--- config.mk ---
export PLATFORM = ihp-sg13g2
export DESIGN_NAME = uberlut_loader
export DESIGN_NICKNAME = d
export VERILOG_FILES = /design/src/rtl/uberlut_pkg.sv /design/src/rtl/uberlut_piso.sv /design/src/rtl/uberlut_loader.sv
export SDC_FILE = /design/constraint.sdc
export NUM_CORES = 1
export LEC_CHECK = 0
export BUFFER_PORTS_ARGS = -buffer_cell sg13g2_buf_1
export CAP_MARGIN = 40
export CORE_MARGIN = 18
export CORE_UTILIZATION = 50
export DETAILED_ROUTE_END_ITERATION = 6
export GPL_TIMING_DRIVEN = 1
export PLACE_DENSITY = 0.72
export SLEW_MARGIN = 20
export SYNTH_ARGS = -nofsm -noshare
export SYNTH_HDL_FRONTEND = slang
export SYNTH_HIERARCHICAL = 1
export SYNTH_SLANG_ARGS = --single-unit
--- constraint.sdc ---
create_clock -name clk -period 2.08 [get_ports clk]
set_input_delay 0.104 -clock clk [delete_from_list [all_inputs] [get_ports clk]]
set_output_delay 0.104 -clock clk [all_outputs]
set_load 0.01 [all_outputs]
--- src/rtl/uberlut_pkg.sv ---
// Shared definitions for the UberLUT serial configuration loader.
package uberlut_pkg;

  typedef enum logic [2:0] {
    ST_IDLE,
    ST_LUT_RST,
    ST_FETCH,
    ST_SHIFT,
    ST_WAIT_RDY,
    ST_DONE,
    ST_ERROR
  } state_e;

  function automatic int total_bits(input int num_vars, input int num_varsel);
    return num_varsel * (1 << num_vars);
  endfunction

  // Width able to hold the values 0..n inclusive.
  function automatic int cnt_width(input int n);
    return $clog2(n + 1);
  endfunction

endpackage

--- src/rtl/uberlut_piso.sv ---
// Parallel-in serial-out shift register with a remaining-bit counter; load wins over shift.
module uberlut_piso #(
  parameter int WORD_W = 32,
  parameter int BITS_W = 6
) (
  input  logic              clk,
  input  logic              rst,
  input  logic              load_i,
  input  logic [WORD_W-1:0] load_data_i,
  input  logic [BITS_W-1:0] load_bits_i,
  input  logic              shift_i,
  output logic              bit0_o,
  output logic              last_o
);

  logic [WORD_W-1:0] sr_q;
  logic [BITS_W-1:0] rem_q;

  always_ff @(posedge clk or negedge rst) begin
    if (!rst) begin
      sr_q  <= '0;
      rem_q <= '0;
    end else if (load_i) begin
      sr_q  <= load_data_i;
      rem_q <= load_bits_i;
    end else if (shift_i) begin
      sr_q  <= sr_q >> 1;
      rem_q <= rem_q - BITS_W'(1);
    end
  end

  assign bit0_o = sr_q[0];
  assign last_o = (rem_q == BITS_W'(1));

endmodule

--- src/rtl/uberlut_loader.sv ---
// Streams packed configuration words LSB-first into an UberLUT, then waits for its ready flag.
module uberlut_loader
  import uberlut_pkg::*;
#(
  parameter int NUM_VARS   = 6,
  parameter int NUM_VARSEL = 2,
  parameter int WORD_W     = 32,
  parameter int TIMEOUT    = 16
) (
  input  logic              clk,
  input  logic              rst,
  input  logic              start,
  input  logic [WORD_W-1:0] s_data,
  input  logic              s_valid,
  output logic              s_ready,
  output logic              lut_rst,
  output logic              uberLUT_data,
  output logic              uberLUT_load,
  input  logic              lut_ready,
  output logic              busy,
  output logic              done,
  output logic              error
);

  localparam int TOTAL_BITS = total_bits(NUM_VARS, NUM_VARSEL);
  localparam int CNT_W      = cnt_width(TOTAL_BITS);
  localparam int WB_W       = cnt_width(WORD_W);
  localparam int WT_W       = $clog2(TIMEOUT);

  state_e            state_q, state_d;
  logic [CNT_W-1:0]  bit_cnt_q, bit_cnt_d;
  logic [WT_W-1:0]   wait_cnt_q, wait_cnt_d;
  logic              lut_rst_q, lut_rst_d;
  logic              load_q, load_d;
  logic              data_q, data_d;
  logic              busy_q, busy_d;
  logic              done_q, done_d;
  logic              error_q, error_d;

  logic              piso_load, piso_shift, piso_bit, piso_last;
  logic [WB_W-1:0]   piso_bits;
  int                rem_bits;

  uberlut_piso #(
    .WORD_W(WORD_W),
    .BITS_W(WB_W)
  ) u_piso (
    .clk        (clk),
    .rst        (rst),
    .load_i     (piso_load),
    .load_data_i(s_data),
    .load_bits_i(piso_bits),
    .shift_i    (piso_shift),
    .bit0_o     (piso_bit),
    .last_o     (piso_last)
  );

  always_comb begin
    state_d    = state_q;
    bit_cnt_d  = bit_cnt_q;
    wait_cnt_d = wait_cnt_q;
    done_d     = done_q;
    error_d    = error_q;
    load_d     = 1'b0;
    data_d     = 1'b0;
    s_ready    = 1'b0;
    piso_load  = 1'b0;
    piso_shift = 1'b0;

    case (state_q)
      ST_IDLE, ST_DONE, ST_ERROR: begin
        if (start) begin
          state_d = ST_LUT_RST;
          done_d  = 1'b0;
          error_d = 1'b0;
        end
      end
      ST_LUT_RST: begin
        bit_cnt_d = '0;
        state_d   = ST_FETCH;
      end
      ST_FETCH: begin
        s_ready = 1'b1;
        if (s_valid) begin
          piso_load = 1'b1;
          state_d   = ST_SHIFT;
        end
      end
      ST_SHIFT: begin
        piso_shift = 1'b1;
        load_d     = 1'b1;
        data_d     = piso_bit;
        bit_cnt_d  = bit_cnt_q + CNT_W'(1);
        if (bit_cnt_q == CNT_W'(TOTAL_BITS - 1)) begin
          state_d    = ST_WAIT_RDY;
          wait_cnt_d = '0;
        end else if (piso_last) begin
          // Request the next word in the same cycle as the last bit so streaming has no bubble.
          s_ready = 1'b1;
          if (s_valid) piso_load = 1'b1;
          else         state_d   = ST_FETCH;
        end
      end
      ST_WAIT_RDY: begin
        if (lut_ready) begin
          state_d = ST_DONE;
          done_d  = 1'b1;
        end else begin
          wait_cnt_d = wait_cnt_q + WT_W'(1);
          if (wait_cnt_q == WT_W'(TIMEOUT - 1)) begin
            state_d = ST_ERROR;
            error_d = 1'b1;
          end
        end
      end
      default: state_d = ST_IDLE;
    endcase

    // The final word is trimmed so no strobe is issued past the end of the LUT.
    rem_bits  = TOTAL_BITS - int'(bit_cnt_d);
    piso_bits = (rem_bits > WORD_W) ? WB_W'(WORD_W) : WB_W'(rem_bits);

    lut_rst_d = (state_d == ST_LUT_RST);
    busy_d    = state_d inside {ST_LUT_RST, ST_FETCH, ST_SHIFT, ST_WAIT_RDY};
  end

  always_ff @(posedge clk or negedge rst) begin
    if (!rst) begin
      state_q    <= ST_IDLE;
      bit_cnt_q  <= '0;
      wait_cnt_q <= '0;
      lut_rst_q  <= 1'b0;
      load_q     <= 1'b0;
      data_q     <= 1'b0;
      busy_q     <= 1'b0;
      done_q     <= 1'b0;
      error_q    <= 1'b0;
    end else begin
      state_q    <= state_d;
      bit_cnt_q  <= bit_cnt_d;
      wait_cnt_q <= wait_cnt_d;
      lut_rst_q  <= lut_rst_d;
      load_q     <= load_d;
      data_q     <= data_d;
      busy_q     <= busy_d;
      done_q     <= done_d;
      error_q    <= error_d;
    end
  end

  assign lut_rst      = lut_rst_q;
  assign uberLUT_load = load_q;
  assign uberLUT_data = data_q;
  assign busy         = busy_q;
  assign done         = done_q;
  assign error        = error_q;

endmodule

# Yosys cells after proc, flatten, opt, wreduce, memory -nomap -nowiden
# Cells that the tools add are included.
[classes]
addsub = 4
n_lt_le_gt_ge = 1
eq_ne = 18
muxes = 32
reduce_logical = 9
[op_table]
columns = ["operator", "count"]
rows = [
  ["$mux 32", 2],
  ["$mux 3", 7],
  ["$mux 6", 3],
  ["$pmux 8 s2", 1],
  ["$pmux 3 s5", 1],
  ["$eq 3x2->1 const B", 4],
  ["$eq 3x3->1 const B", 4],
  ["$mux 1", 11],
  ["$ne 2x2->1 const B", 5],
  ["$gt 9x7->1 const B", 1],
  ["$sub 8x8->9 const A", 1],
  ["$add 8x1->8 const B", 1],
  ["$eq 8x7->1 const B", 1],
  ["$mux 4", 2],
  ["$pmux 1 s2", 4],
  ["$pmux 4 s2", 1],
  ["$eq 3x1->1 const B", 2],
  ["$eq 6x1->1 const B", 1],
  ["$reduce_and 3->1", 2],
  ["$reduce_bool 2->1", 3],
  ["$sub 6x1->6 const B", 1],
  ["$add 4x1->4 const B", 1],
  ["$eq 4x4->1 const B", 1],
  ["$reduce_and 4->1", 1],
  ["other kinds (3)", 3],
]
[word_totals]
regBits = 59
in_bits = 37
out_inout_bits = 7
word_cells = 75

# Logic depth before layout (Yosys ltp)
# Gate-level depths: netlist of the first run.
[logic_depth]
word_depth = 6
mapped_depth = 11
ltp_nobuf = 8

# Hierarchy
# The synthesis of the first run kept the hierarchy.
[modules_own_cells]
columns = ["module", "n_inst", "cells_each", "area_each_um2", "seq_area_each_um2"]
rows = [
  ["uberlut_piso", 1, 216, 3492.7, 1861.6],
  ["uberlut_loader", 1, 165, 2369.4, 1028.8],
]

# Worst setup path after synthesis of the first run
# Ideal clock, no wire load.
[synth_path]
path_kind = "register -> register"
startpoint = "register bit_cnt_q[2]"
endpoint = "register u_piso.rem_q[5]"
setup_ns = 0.120
arrival_ns = 1.208
t_required_ns = 1.960
path_slack_ns = 0.752
stages_incl_launch_ff = 11
path_buffers = 2
period_less_slack_ns = 1.328
cell_sequence = "dfrbpq_1 buf_8 nand4_1 or3_1 and2_1 nand2_1 a21oi_1 buf_4 or2_1 or4_1 nand3_1"
[synth_between]
elab_cells_between_ends = 10
cone_classes = "2 x add/sub; 1 x order compare; 1 x eq/ne; 5 x mux; 1 x reduce/logical"
[synth_lines]
columns = ["item", "line_no", "text"]
rows = [
  ["start, declared", "uberlut_loader.sv:31", "logic [CNT_W-1:0] bit_cnt_q, bit_cnt_d;"],
  ["start signal, assigned", "uberlut_loader.sv:140", "bit_cnt_q <= bit_cnt_d;"],
  ["$eq 8x7->1 (*)", "uberlut_loader.sv:94", "if (bit_cnt_q == CNT_W'(TOTAL_BITS - 1)) begin"],
  ["$mux 1 (*)", "uberlut_loader.sv:94", ""],
  ["$pmux 1 s2 (*)", "uberlut_loader.sv:70", "case (state_q)"],
  ["named net piso_load", "uberlut_loader.sv:40", "logic piso_load, piso_shift, piso_bit, piso_last;"],
  ["$mux 6 or $reduce_bool 2->1 (tied branches)", "n/a", ""],
  ["end signal, assigned", "uberlut_piso.sv:25", "rem_q <= load_bits_i;"],
  ["end signal, assigned", "uberlut_piso.sv:28", "rem_q <= rem_q - BITS_W'(1);"],
  ["end, declared", "uberlut_piso.sv:17", "logic [BITS_W-1:0] rem_q;"],
]
# The timed path passes the listed nets; every way through them passes the cells marked *.
# A chain may end at the register's enable or synchronous reset.

# Final worst setup path of the first run
[layout_path]
startpoint = "register bit_cnt_q[3]"
endpoint = "register u_piso.sr_q[8]"
[layout_between]
elab_chain_cells = 4
elab_cells_between_ends = 5
cone_classes = "1 x eq/ne; 3 x mux; 1 x reduce/logical"
[layout_rtl]
columns = ["item", "line_no", "text"]
rows = [
  ["$eq 8x7->1 (*)", "uberlut_loader.sv:94", ""],
  ["$mux 1 (*)", "uberlut_loader.sv:94", ""],
  ["$pmux 1 s2 (*)", "uberlut_loader.sv:70", ""],
  ["named net piso_load", "uberlut_loader.sv:40", ""],
  ["$mux 32 or $reduce_bool 2->1 (tied branches)", "n/a", ""],
  ["end signal, assigned", "uberlut_piso.sv:24", "sr_q <= load_data_i;"],
  ["end signal, assigned", "uberlut_piso.sv:27", "sr_q <= sr_q >> 1;"],
  ["end, declared", "uberlut_piso.sv:16", "logic [WORD_W-1:0] sr_q;"],
]
# Marked as above.

==> metrics.txt, run 1 <==
Die W=144.3 um; Total Neg Setup Slack=0 ps; Area Growth Syn to Fin=22.16%; Worst-Margin Slew=267.2 ps; leak pwr=316.6 nW; Crit path max-delay family=simple AND/OR/NAND/NOR gates; via/cell ratio=5.863; Hold Path End=done; final hold violations=0; Metal2 WL=5689 um; Metal4 routed wirelength=126 um; Worst Slack Setup Final=369.0 ps; Resize count post-CTS=0; status=complete, but fails checks; post-route cell area=0.007161 sq mm; Worst Reg2Reg Path Length in Cells=9; R2R Path Start=bit_cnt_q[3]; hold path start=lut_ready; Synth Register Bits=59; H-Tree Depth=4; Yosys cell types=31; initial DRC count=191; yosys warns=4; PD cells=636.6 mW/mm^2; Congestion Overflow GR=0; fill cell count=564; crit-path max cell delay=270 ps; fin util=62.65%; RSZ-0062 raised after global routing=false; Num CTS Buffers=17; Syn Std Cell Area=0.005862 sq mm; First-pass DRT Iterations=4; Overall Global Routing Usage=6.956%; Residual DRC=0; Crit path required time=2280 ps; Worst setup SP type=register; largest net degree at the start of global routing=17; initial antenna violation count=0; max-fanout violation count=1; first-pass GRT wire length=16,930 um; CP endpoint kind=register; DP Worst Slack=409.0 ps; Worst-Skew Late Latency=330 ps; RD Place Congestion=0.4763; max frequency=584.5 MHz; WL Metal3=4401 um; crit path DAT=1910 ps; maximum VDD drop=7394 uV; commonest cells in the netlist=59 x dfrbpq_1, 54 x o21ai_1, 53 x nand2_1; drt total wl=10,220 um; flop-to-flop setup slack=370 ps; Top FF cell, synth=dfrbpq_1; routed len/inst=20.56 um; post-synth top area cell=dfrbpq_1; CTS tree=built; most frequent cell after synthesis=dfrbpq_1; Critical Path Fanout Max=8; Max Root-Sink Buffers=2; nets@finish=531; HP Class=input pin to register; crit-path cells=nand4_1 > or3_1 > and2_1 > nand2_1 > a21oi_1 > buf_1 > buf_1 > buf_1 > o21ai_1; IO buf count=43; I/O pin count=44; min Tclk post-route=1711 ps; vias in the first global route=2,916; DRT antenna net count=0; CP Buf/Inv Count=3; layout cell share with drive strength beyond 1=3.823%; Crit Path Category=register to register; total number of vias=2,914; Die Area=0.02082 sq mm; Min-Delay Path Depth=3; period utilization=82.26%; Slowest-stage cell, CP=nand4_1; Site Rows=28; max-cap viol count=0; final setup violation count=0; Detail Placement HPWL=7342 um; syn_nets=418; top cell type's share of synthesized area=49.31%; Cells after Synth=381; Reg-to-Reg End=u_piso/sr_q[8]; Initial Utilization=51.29%; most frequent CP cell=buf_1; Max transition margin=89.34%; Die Y-Extent=144.3 um; Clock transition at path regs=30 ps; clock tree sinks=59; Root Buffer=buf_4; Cell Area, Placed=0.006220 sq mm; n_taps=0; # diodes=0; final max-slew violation count=0; Avg Cell Area, Syn=15.39 sq um; Area contributors post-synth=dfrbpq_1 49%, o21ai_1 8.4%, a21oi_1 7.0%; sequential area share after synthesis=49.31%; failing checks=fanout limit; Core Area=0.01143 sq mm; Clock Skews=8.415 ps
==> state kept, by name, indices dropped and copies added, names as in the netlist <==
signal,count
u_piso/rem_q,6
wait_cnt_q,4
state_q,3
uberLUT_load,1
uberLUT_data,1
error,1
u_piso/sr_q,32
lut_rst,1
bit_cnt_q,8
busy,1
done,1
==> routing by layer <==
layer / global-route usage [%] / share of wire (%) / vias to the layer above
Metal1: - / - / 1581
Metal2: 18.66 / 56 / 1289
Metal3: 10.23 / 43 / 44
Metal4: 0 / 1.2 / 0
Metal5: 0 / 0 / -
==> worst max path at each step <==
stage | start | endpoint | slack, ps | cells past startpoint
2_1_floorplan | bit_cnt_q[2] | u_piso/rem_q[5] | 750 | 10
3_3_place_gp | bit_cnt_q[3] | u_piso/sr_q[7] | 470 | 9
3_5_place_dp | bit_cnt_q[3] | u_piso/sr_q[7] | 410 | 9
4_1_cts | bit_cnt_q[3] | u_piso/sr_q[8] | 410 | 9
5_1_grt | bit_cnt_q[3] | u_piso/sr_q[8] | 230 | 9
6_report | bit_cnt_q[3] | u_piso/sr_q[8] | 370 | 9
==> layout by cell type, fill, tap and decap left out <==
master	count
nand2_1	53
nor2_1	12
nand3_1	11
buf_4	1
or2_1	2
or4_1	5
a21o_1	5
buf_8	16
nor2b_1	42
nand4_1	3
a221oi_1	3
or3_1	3
and2_1	8
nor4_1	1
o21ai_1	54
nor2b_2	1
a21oi_1	45
nor3_1	9
xor2_1	1
a22oi_1	6
and3_1	1
nand3b_1	4
dfrbpq_1	59
xnor2_1	1
and4_1	1
dlygate4sd3_1	32
nand2b_1	8
mux2_1	4
inv_1	17
or2_2	1
buf_1	88
==> cell families (layout without fill, tap and decap cells) <==
logic type,Yosys count,count (layout),share of synthesized area [%]
compound gates,113,113,18.26
simple gates,165,165,24.79
flops,59,59,49.31
buf+inv,38,154,5.912
mux,4,4,1.238
xor+xnor,2,2,0.4952
==> through the flow <==
step	power, mW	hold WS (ps)	std cells
after floorplan	3.354	201.0	381
after global placement	3.571	256.9	443
after detailed placement	3.604	265.3	443
after CTS	4.563	18.94	497
after global routing	4.832	28.76	497
final	4.559	25.74	497
==> worst reg2reg max path, stage by stage (launching register included) <==
cell and delay, ps:
dfrbpq_1 250, nand4_1 270, or3_1 220, and2_1 90, nand2_1 50, a21oi_1 100
buf_1 150, buf_1 160, buf_1 160, o21ai_1 130
==> repair_timing <==
action / in CTS / in global routing
endpoints found under the hold margin: 32 / 0
endpoints found under the setup margin: 0 / 0
hold buffers: 32 / 0
setup buffers: 0 / 0
==> report_power, final <==
group | internal [mW] | switching, mW | total (mW)
combinational | 0.584 | 0.755 | 1.34
clock | 0.585 | 0.324 | 0.910
sequential | 2.15 | 0.164 | 2.31
total | 3.31 | 1.24 | 4.56
==> cell type report <==
type,count,area (sq um),area share [%]
timing repair buffer,120,1161,16.21
clock buffer,17,391.9,5.473
sequential,59,2890,40.36
multi-input combinational,284,2625,36.66
clock inverter,5,27.22,0.3800
inverter,12,65.32,0.9121
Power figures use the tool's default switching activity.
==> inputs of run 2 (changes only) <==
Settings changed: ABC_AREA set to 1, PLACE_DENSITY 0.72 to 0.73.
Clock period 2.08 ns to 1.8 ns, I/O delays scaled along.
==> run 2 against run 1 <==
Against the previous run: the run still ends with fanout limit unresolved; global-route usage is 0.42 points higher; utilization increased by 2.2 points; sequential power increased by 14%; cell count shrank 4.6%; combinational power up 13%; worst hold slack improved by 19 ps; via count decreased by 6.8%; clock power up 14%; total power rose by 14%; die area shrank 6.2%; sequential cell count unchanged; critical path type unchanged; setup slack got worse by 190 ps; critical endpoint is now u_piso/sr_q[10].
==> metrics.txt, run 2 <==
status=complete, but fails checks; failing checks=fanout limit; Worst-Margin Slew=235.0 ps; Detail Placement HPWL=7023 um; Cells after Synth=349; initial antenna violation count=0; Cell Area, Placed=0.005781 sq mm; Area Growth Syn to Fin=26.94%; H-Tree Depth=4; Site Rows=27; switching share of power=27.51%; layout cell share with drive strength beyond 1=9.494%; Syn Std Cell Area=0.005382 sq mm; Core Area=0.01053 sq mm; R2R Path Start=bit_cnt_q[1]; Num CTS Buffers=17; largest net degree at the start of global routing=17; max frequency=616.1 MHz; sequential area share after synthesis=53.72%; maximum VDD drop=10,360 uV; hold path start=lut_ready; top cell type's share of synthesized area=53.72%; Die Y-Extent=139.7 um; Root Buffer=buf_4; Critical path origin=bit_cnt_q[1]; Clock Power Share=20.0%; combinational cell fraction of total power=29.1%; min Tclk post-route=1623 ps; Die Area=0.01953 sq mm; total number of vias=2,717; yosys warns=4; Overall Global Routing Usage=7.374%; max-cap viol count=0; CP endpoint kind=register; Max Root-Sink Buffers=2; Yosys cell types=27; post-route cell area=0.006831 sq mm; mux cell area share after synthesis=0%; initial DRC count=134; Crit path required time=1990 ps; DRT antenna net count=0; Max transition margin=90.63%; final hold violations=0; Min-Delay Path Depth=4; commonest cells in the netlist=81 x nand2_1, 59 x dfrbpq_1, 40 x inv_1; Avg Cell Area, Syn=15.42 sq um; crit path DAT=1820 ps; Synth Register Bits=59; Clock Skews=2.360 ps; Simple-Gate Fraction of Synth Area=24.41%; final setup violation count=0; Finished Layout Cells=474; Crit Path Category=register to register; number of flip-flops in the largest register=32; syn_nets=386; post-synth top area cell=dfrbpq_1; Initial Utilization=51.09%; flop-to-flop setup slack=180 ps; PD cells=759.8 mW/mm^2; complex-gate fraction of the synthesized area=11.85%; Largest Register=u_piso/sr_q; main combinational cell family by area after synthesis=simple AND/OR/NAND/NOR gates; max-fanout violation count=1; Residual DRC=0; First-pass DRT Iterations=4; Worst setup SP type=register; RD Place Congestion=0.5033; Critical Path Fanout Max=8; I/O pin count=44; Clock transition at path regs=30 ps; clock tree sinks=59; final max-slew violation count=0; Worst Reg2Reg Path Length in Cells=12; most common cell after layout, fill and taps aside=nand2_1; drt total wl=9665 um; most frequent cells in the layout=81 x nand2_1, 72 x buf_1, 59 x dfrbpq_1; HP Class=input pin to register; IO buf count=43; Worst-Skew Late Latency=330 ps; Worst Slack Setup Final=176.8 ps; nets@finish=508; n_taps=0; via/cell ratio=5.732; Sw Pwr=1.428 mW; largest registers=u_piso/sr_q (32), bit_cnt_q (8), u_piso/rem_q (6); most frequent cell after synthesis=nand2_1; Reg-to-Reg End=u_piso/sr_q[10]; CTS tree=built; first-pass GRT wire length=16,220 um; Hold Path End=wait_cnt_q[1]; vias in the first global route=2,746; Die W=139.7 um; period utilization=90.18%; Top FF cell, synth=dfrbpq_1; Congestion Overflow GR=0; sequential share of power=50.8%; Area contributors post-synth=dfrbpq_1 54%, nand2_1 11%, o21ai_1 5.4%; # diodes=0; # placed instances=412; DP Worst Slack=71.37 ps; P_int=3.762 mW; leak pwr=275.8 nW; routed len/inst=20.39 um; post-synthesis xor/xnor area fraction=2.428%
[run 2: cell count changes in the layout (fill, tap and decap cells not counted), sizes merged, moves of 22 or more]
cell   before  now
nor2b      43    5
o21ai      54   32
nand2      53   84
inv        17   50
a21oi      45   12
[run 2: power groups by stage]
stage | Combinational (mW) | Sequential, mW | Clock [mW]
floorplan | 1.10 | 2.61 | 0
global placement | 1.35 | 2.64 | 0
detailed placement | 1.40 | 2.64 | 0
CTS | 1.43 | 2.64 | 1.07
global route | 1.71 | 2.68 | 1.13
finish | 1.51 | 2.64 | 1.04
[run 2: cell type report]
class | count | area [sq um]
fill | 532 | 3701
sequential | 59 | 2890
multi-input combinational | 235 | 2101
timing repair buffer | 113 | 1149
clock buffer | 17 | 391.9
inverter | 45 | 272.2
clock inverter | 5 | 27.22
[run 2: worst max-delay path, stage by stage, from the launching register on]
cell      delay [ps]
dfrbpq_1         220
nand2_2           90
nor3_2           150
nand3_1          180
nor2b_2           90
a21oi_2           90
nand2_1           70
a21oi_2           90
nor2_1           110
buf_2            130
buf_2            130
a22oi_1           80
o21ai_1           60
[run 2: worst max path at each step]
stage / to / slack [ps]
after detailed placement: u_piso/sr_q[10] / 70
after global routing: u_piso/rem_q[5] / -4
after global placement: u_piso/sr_q[5] / 130
after floorplan: u_piso/sr_q[14] / 290
after CTS: u_piso/sr_q[10] / 60
final: u_piso/sr_q[10] / 180
[run 2: through the flow]
step	setup TNS [ps]	util, %	power, mW	hold slack (ps)
floorplan	0	-	3.715	187.0
global placement	0	54.88	3.994	267.9
detailed placement	0	54.88	4.041	271.2
CTS	0	63.98	5.134	31.55
global route	-6.113	64.86	5.507	46.84
finish	0	64.86	5.190	45.23
[run 2: logic make-up after synthesis]
kind of cell    Yosys count
buf+inv                  55
flops                    59
xor+xnor                  9
simple gates            161
compound gates           65
[run 2: repair_timing]
action / 4_1_cts / 5_1_grt
setup endpoints to repair: 0 / 36
resized for setup: 0 / 7
setup buffers: 0 / 8
hold endpoints to repair: 33 / 0
hold buffers: 33 / 0
[run 2: per-layer routing]
metal,wire length [um],vias up,global-route usage (%)
Metal1,-,1442,-
Metal2,5005,1201,19.32
Metal3,4181,74,11.01
Metal4,478,0,0.2653
Metal5,0,-,0
==> inputs of run 3 (changes only) <==
Settings changed: ABC_AREA 1 to unset, BUFFER_PORTS_ARGS -buffer_cell sg13g2_buf_1 to unset, DONT_BUFFER_PORTS set to 1, PLACE_DENSITY 0.73 to 0.67.
==> run 3 against run 2 <==
Against the previous run: the run still ends with fanout limit unresolved; clock-buffer cell count unchanged; fmax up 2.8%; utilization decreased by 4.1 points; cell count shrank 2.5%; setup slack improved by 45 ps; critical path type unchanged.
==> metrics.txt, run 3 (synthesis gave the netlist of run 1 again) <==
Residual DRC=0; total number of vias=2,804; RD Place Congestion=0.4791; fin util=60.73%; Max transition margin=87.95%; final hold violations=0; Metal3 track utilization from global routing=10.15%; Finished Layout Cells=462; Worst Reg2Reg Path Length in Cells=9; Die Y-Extent=144.3 um; Slowest-stage cell, CP=nor4_1; period utilization=87.69%; largest registers=u_piso/sr_q (32), bit_cnt_q (8), u_piso/rem_q (6); RSZ-0062 raised after global routing=false; # diodes=0; max-fanout violation count=1; Clock Skews=4.602 ps; CP endpoint kind=register; number of flip-flops in the largest register=32; crit-path cells=or2_1 > nor4_1 > nand2_1 > a21oi_1 > buf_2 > buf_1 > buf_1 > nand2_1 > o21ai_1; drt total wl=10,420 um; Crit Path Category=register to register; R2R Path Start=u_piso/rem_q[1]; final max-slew violation count=0; grt peak-use layer=Metal2; Critical path origin=u_piso/rem_q[1]; Congestion Overflow GR=0; Die W=144.3 um; crit path DAT=1780 ps; most frequent cells in the layout=59 x dfrbpq_1, 54 x o21ai_1, 53 x nand2_1; Overall Global Routing Usage=6.899%; Min-Delay Path Depth=3; via/cell ratio=6.069; initial DRC count=195; Total Neg Setup Slack=0 ps; Clock transition at path regs=30 ps; smallest hold slack=24.06 ps; First-pass DRT Iterations=5; status=complete, but fails checks; routed len/inst=22.56 um; Core Area=0.01143 sq mm; nets@finish=496; Critical Path Fanout Max=8; Site Rows=28; clock tree sinks=59; Die Area=0.02082 sq mm; Root Buffer=buf_4; n_taps=0; Reg-to-Reg End=u_piso/sr_q[12]; Max Root-Sink Buffers=2; largest net degree at the start of global routing=60; flop-to-flop setup slack=220 ps; maximum VDD drop=11,790 uV; first-pass GRT wire length=16,780 um; final setup violation count=0; crit-path max cell delay=220 ps; DP Worst Slack=200.2 ps; IO buf count=0; Num CTS Buffers=17; CTS tree=built; most common cell after layout, fill and taps aside=dfrbpq_1; failing checks=fanout limit; PD cells=758.2 mW/mm^2; Largest Register=u_piso/sr_q; I/O pin count=44; Worst-Skew Late Latency=330 ps; Initial Utilization=51.29%; Critical path destination=u_piso/sr_q[12]; Worst setup SP type=register; max frequency=633.5 MHz; HP Class=input pin to register; Detail Placement HPWL=6882 um; # placed instances=395; Metal2 GRT Util=18.51%; leak pwr=329.3 nW; Worst-Margin Slew=302.1 ps; H-Tree Depth=4; max-cap viol count=0; fill cell count=587; layout cell share with drive strength beyond 1=4.978%; Worst Slack Setup Final=221.6 ps; Post-CTS Setup Inserts=0; initial antenna violation count=0; Area Growth Syn to Fin=18.42%; vias in the first global route=2,745; Metal4 Use GR=0%; DRT antenna net count=0; min Tclk post-route=1578 ps; Crit path required time=2000 ps
-- run 3: repair_timing --
action / CTS / global route
hold endpoints to repair: 99 / 0
resized for setup: 0 / 1
hold buffers: 35 / 0
endpoints found under the setup margin: 0 / 1
-- run 3: stage by stage --
step	area (sq um)	power, mW
floorplan	5862	3.876
global placement	5877	4.090
detailed placement	5877	4.130
CTS	6868	5.273
global route	6942	5.600
finish	6942	5.263
-- run 3: critical path: cells and delay by family, from the launching register on --
kind,cells,cell delay (ps)
AOI/OAI and AO/OA,2,160
buffers and inverters,3,490
DFF,1,200
and+or+nand+nor,4,610
-- run 3: worst min-delay path by stage --
stage                from               to
2_1_floorplan         rst     bit_cnt_q[0]
3_3_place_gp   s_data[12]  u_piso/sr_q[12]
3_5_place_dp   s_data[23]  u_piso/sr_q[23]
4_1_cts             start       state_q[2]
5_1_grt             start       state_q[2]
6_report            start       state_q[2]
-- run 3: metal layers --
metal   part of all wire [%]  wire [um]
Metal2                    56       5827
Metal3                    42       4362
Metal4                   2.2        232
Metal5                     0          0
-- run 3: cell type report --
type / instances / area, sq um / share of cell area (%)
flip-flops and latches: 59 / 2890 / 41.64
multi-input cells: 284 / 2625 / 37.82
repair buffers: 85 / 941.7 / 13.57
clock buffers: 17 / 391.9 / 5.646
inverters: 12 / 65.32 / 0.9409
clock inverters: 5 / 27.22 / 0.3921
-- run 3: report_power, final --
part           internal [mW]  switching (mW)
sequential              2.48           0.192
clock                  0.676           0.383
combinational          0.675           0.858
total                   3.83            1.43
